File: config.mk
export PLATFORM = ihp-sg13g2
export DESIGN_NAME = fifo_wr_arbiter
export DESIGN_NICKNAME = d
export VERILOG_FILES = /design/src/rtl/fifo_wr_arbiter.sv
export SDC_FILE = /design/constraint.sdc
export NUM_CORES = 1
export LEC_CHECK = 0
export BUFFER_PORTS_ARGS = -buffer_cell sg13g2_buf_2
export CORE_AREA = 24 24 87 90
export DETAILED_ROUTE_END_ITERATION = 6
export DIE_AREA = 0 0 111 114
export PLACE_DENSITY = 0.83
export SLEW_MARGIN = 10
export SYNTH_ARGS = -nofsm -noshare
export SYNTH_HDL_FRONTEND = slang
export SYNTH_SLANG_ARGS = --single-unit
File: constraint.sdc
create_clock -name clk_in -period 1.2 [get_ports clk_in]
set_input_delay 0 -clock clk_in [delete_from_list [all_inputs] [get_ports clk_in]]
set_output_delay 0 -clock clk_in [all_outputs]
set_load 0.05 [all_outputs]
File: src/rtl/fifo_wr_arbiter.sv
// Round-robin arbiter sharing one async-FIFO write port among N burst requesters.
// Define FIFO_WR_ARB_STATS_EN to add the word_cnt/stall_cnt statistics outputs.
module fifo_wr_arbiter #(
  parameter int unsigned WIDTH     = 4,
  parameter int unsigned N         = 4,
  parameter int unsigned MAX_BURST = 8,
  localparam int unsigned OW = (N > 1) ? $clog2(N) : 1,
  localparam int unsigned CW = (MAX_BURST < 1) ? 1 : $clog2(MAX_BURST + 1)
) (
  input  logic                 clk_in,
  input  logic                 reset,
  input  logic [N-1:0]         req,
  input  logic [N*WIDTH-1:0]   wdata_in,
  input  logic [N-1:0]         last,
  input  logic                 fifo_full,
  output logic                 fifo_wr_rq,
  output logic [WIDTH-1:0]     fifo_wdata,
  output logic [N-1:0]         gnt,
  output logic [N-1:0]         ack,
  output logic [OW-1:0]        owner,
`ifdef FIFO_WR_ARB_STATS_EN
  output logic [N*16-1:0]      word_cnt,
  output logic [15:0]          stall_cnt,
`endif
  output logic                 busy
);

  if (MAX_BURST < 1) begin : g_bad_max_burst
    $error("fifo_wr_arbiter: MAX_BURST must be >= 1");
  end
  if (N < 2 || N > 8) begin : g_bad_n
    $error("fifo_wr_arbiter: N must be in 2..8");
  end

  typedef enum logic [0:0] {StArb, StBurst} state_e;

  state_e           r_state, w_state_d;
  logic [N-1:0]     r_gnt, w_gnt_d;
  logic [OW-1:0]    r_owner, w_owner_d;
  logic [OW-1:0]    r_ptr, w_ptr_d;
  logic [CW-1:0]    r_cnt, w_cnt_d;
  logic [OW-1:0]    w_sel;
  logic             w_busy, w_own_req, w_own_last, w_accept, w_burst_end;

  // First set request strictly after the pointer, wrapping at N-1.
  function automatic logic [OW-1:0] rr_pick(input logic [N-1:0] r, input logic [OW-1:0] p);
    logic [OW-1:0] idx;
    logic [OW-1:0] pick;
    logic          hit;
    idx  = p;
    pick = '0;
    hit  = 1'b0;
    for (int unsigned k = 0; k < N; k++) begin
      idx = (idx == OW'(N - 1)) ? '0 : idx + OW'(1);
      if (!hit && r[idx]) begin
        hit  = 1'b1;
        pick = idx;
      end
    end
    return pick;
  endfunction

  assign w_sel      = rr_pick(req, r_ptr);
  assign w_busy     = (r_state == StBurst);
  assign w_own_req  = req[r_owner];
  assign w_own_last = last[r_owner];
  // A word presented while reset is asserted is never written.
  assign w_accept   = w_busy & w_own_req & ~fifo_full & ~reset;
  assign w_burst_end = ~w_own_req |
                       (w_accept & (w_own_last | (r_cnt == CW'(MAX_BURST - 1))));

  always_comb begin
    w_state_d = r_state;
    w_gnt_d   = r_gnt;
    w_owner_d = r_owner;
    w_ptr_d   = r_ptr;
    w_cnt_d   = r_cnt;
    unique case (r_state)
      StArb: begin
        if (|req) begin
          w_state_d = StBurst;
          w_owner_d = w_sel;
          w_ptr_d   = w_sel;
          w_gnt_d   = N'(1) << w_sel;
          w_cnt_d   = '0;
        end
      end
      StBurst: begin
        if (w_accept) begin
          w_cnt_d = r_cnt + CW'(1);
        end
        if (w_burst_end) begin
          w_state_d = StArb;
          w_gnt_d   = '0;
        end
      end
      default: w_state_d = StArb;
    endcase
  end

  always_ff @(posedge clk_in) begin
    if (reset) begin
      r_state <= StArb;
      r_gnt   <= '0;
      r_owner <= '0;
      r_ptr   <= OW'(N - 1);
      r_cnt   <= '0;
    end else begin
      r_state <= w_state_d;
      r_gnt   <= w_gnt_d;
      r_owner <= w_owner_d;
      r_ptr   <= w_ptr_d;
      r_cnt   <= w_cnt_d;
    end
  end

  assign fifo_wr_rq = w_accept;
  assign ack        = w_accept ? r_gnt : '0;
  assign fifo_wdata = (w_busy && !reset) ? wdata_in[r_owner*WIDTH +: WIDTH] : '0;
  assign gnt        = r_gnt;
  assign owner      = r_owner;
  assign busy       = w_busy;

`ifdef FIFO_WR_ARB_STATS_EN
  logic [N*16-1:0] r_word_cnt;
  logic [15:0]     r_stall_cnt;
  logic            w_stall;

  assign w_stall = w_busy & w_own_req & fifo_full;

  always_ff @(posedge clk_in) begin
    if (reset) begin
      r_word_cnt  <= '0;
      r_stall_cnt <= '0;
    end else begin
      for (int unsigned i = 0; i < N; i++) begin
        if (ack[i]) begin
          r_word_cnt[i*16 +: 16] <= r_word_cnt[i*16 +: 16] + 16'd1;
        end
      end
      if (w_stall && (r_stall_cnt != 16'hFFFF)) begin
        r_stall_cnt <= r_stall_cnt + 16'd1;
      end
    end
  end

  assign word_cnt  = r_word_cnt;
  assign stall_cnt = r_stall_cnt;
`endif

endmodule

==> out/metrics.yaml <==
die:
  initial_core_util: 0.444
  ios: 43
  dieArea_um2: 12700
  die_h_um: 114
  taps: 0
  coreArea_um2: 3800
  placementRows: 16
  fp.dieW_um: 111
timing:
  slew_headroom: 0.906
  hold_violations: 0
  slew_violations: 0
  period_minus_slack_ns: 1.15
  layout_setup_ws_ns: 0.0479
  fin_crit_sh: 0.960
  skew_ns: 0.00763
  setup_violations: 0
  timing.fmax_mhz: 868
  worst_pin_slew_ns: 0.235
  drv_fanout: 0
  holdWs_ns: 0.00733
placement:
  gp_congestion: 0.490
  dpl_worst_slack_ns: 0.170
  placed_area_um2: 2110
  io_buffers: 42
  dp_hpwl_um: 3590
clocking:
  htreeDepth: 1
  cts_max_path_buffers: 2
  cts_hold_buf: 0
  cts_buffers: 3
  clk_latency_ns: 0.18
  cts-root-buf: "buf_2"
  cts_tree: "done"
  cts_sinks: 13
  cts.clk_slew.worst_paths_ns: 0.08
critical_path:
  reg2reg_slack_ns: 0.07
  critical_path_arrival_ns: 1.15
  path_max_fanout: 5
  worst_ep_required_time_ns: 1.20
  cp-end-kind: "output pin"
  start_kind: "register"
  critPathKind: "reg -> out"
run_status:
  outcome: "complete, no violations"
power_and_ir_drop:
  power_density_nw_per_um2: 482
  power_leakage_nw: 113
  peakVddDrop_v: 0.00362
  design_power_total_w: 0.00105
drt:
  vias: 900
  drt_wl_total_um: 4240
  viasPerCell: 5.59
  wl_per_cell_um: 26.3
  drtIter0Drc: 95
  ant_nets: 0
  first_pass_iters: 4
  drc: 0
synth:
  synth_area_leaders: "dfrbpq_1, mux4_1, and2_1"
  synth_top_area_frac: 0.377
  syn_avg_cell_area_um2: 16.7
  yosys_warnings: 1
  ys_seq_area_frac: 0.377
  synthCells: 101
  netlist-cell-type-count: 30
  syn_area_um2: 1690
  synth-seq-cells: 13
  synth_top_area_cell: "dfrbpq_1"
cells_and_area:
  final_area_um2: 2170
  multi_input_area_um2: 918
  layout_commonest_cell: "buf_2"
  area_growth_pct: 28.5
  finish.net_count: 189
  fill_cells: 222
  antenna_cells: 0
  register_area_um2: 642
  drive_gt1_frac: 0.317
  fin_util: 0.571
  final_cell_mix: "buf_2, tiehi, nand2_1, dfrbpq_1, and2_1"
grt:
  antenna_found_initial: 0
  grt_pass1_wl_um: 6190
  grt_util_all_layers: 0.0463
  grt_start_max_net_pins: 9
  grt_pass1_vias: 863
  grt.overflow.total: 0
hold_path:
  min_path_type: "in -> reg"
job:
  maxCapViolCount: 0
==> worst paths after layout <==
check                               from       end  cells past startpoint
worst min register to register    gnt[2]    gnt[2]                      1
worst max register to register  owner[1]  r_cnt[2]                      6
worst min-delay path               reset  r_cnt[0]                      2
worst max-delay path            owner[1]    ack[0]                      5
==> through the flow <==
step	std cells	setup TNS [ns]
2_1_floorplan	113	0
3_3_place_gp	156	0
3_5_place_dp	156	0
4_1_cts	160	0
5_1_grt	161	-0.00167
6_report	161	0
==> state kept, by name, indices dropped and copies added (netlist names) <==
| name | cells |
|---|---|
| busy | 1 |
| r_cnt | 4 |
| r_ptr | 2 |
| owner | 2 |
| gnt | 4 |
==> metal layers <==
| layer | global-route usage | wire, um |
|---|---|---|
| Metal2 | 0.145 | 2850 |
| Metal3 | 0.0531 | 1310 |
| Metal4 | 0 | 59 |
| Metal5 | 0 | 7 |
==> power breakdown <==
group          internal, W  switching, W
logic             0.000120      0.000143
clock network    0.0000530     0.0000927
registers         0.000615     0.0000218
total             0.000788      0.000257
==> worst max-delay path, cell delays in order (launching register included) <==
cell      delay [ns]
dfrbpq_2        0.21
mux4_1          0.24
and3_2          0.17
buf_2           0.11
and2_1          0.12
buf_4           0.13
==> synthesized netlist by cell type <==
cell and instances:
nand3_1 3, nor2b_1 4, dfrbpq_1 13, nand3b_1 1, buf_16 1, buf_4 1, and3_1 3, buf_1 1
or4_1 1, nor4_1 3, mux4_1 5, tiehi 1, nor3_1 3, and2_1 8, o21ai_1 1, nor3_2 1
nand2b_1 4, or2_1 1, buf_8 1, a22oi_1 2, a21oi_1 7, xnor2_1 1, mux2_1 4, buf_2 1
a21o_1 5, nand2_1 10, xor2_1 1, nand4_1 2, inv_1 5, nor2_1 7
==> area by class of cell <==
| class | instances | share of cell area |
|---|---|---|
| Multi-Input combinational cell | 77 | 0.423 |
| Sequential cell | 13 | 0.296 |
| Timing Repair Buffer | 49 | 0.210 |
| Tie cell | 13 | 0.0435 |
| Clock buffer | 3 | 0.0125 |
| Inverter | 5 | 0.0125 |
| Clock inverter | 1 | 0.00251 |
==> timing repair <==
action / CTS / global route
resized for setup: 1 / 5
endpoints found under the hold margin: 0 / 0
pin swaps: 0 / 1
setup buffers: 0 / 1
setup endpoints to repair: 4 / 4
==> kinds of logic (layout without fill, tap and decap cells) <==
family	Yosys count	after routing	share of synthesized area
and+or+nand+nor	51	51	0.277
AOI/OAI and AO/OA	15	15	0.0934
DFF	13	13	0.377
muxes	9	9	0.156
xor gates and xnor gates	2	2	0.0172
buffers and inverters	10	58	0.0752
other	1	13	0.00430
Power figures use the tool's default switching activity.
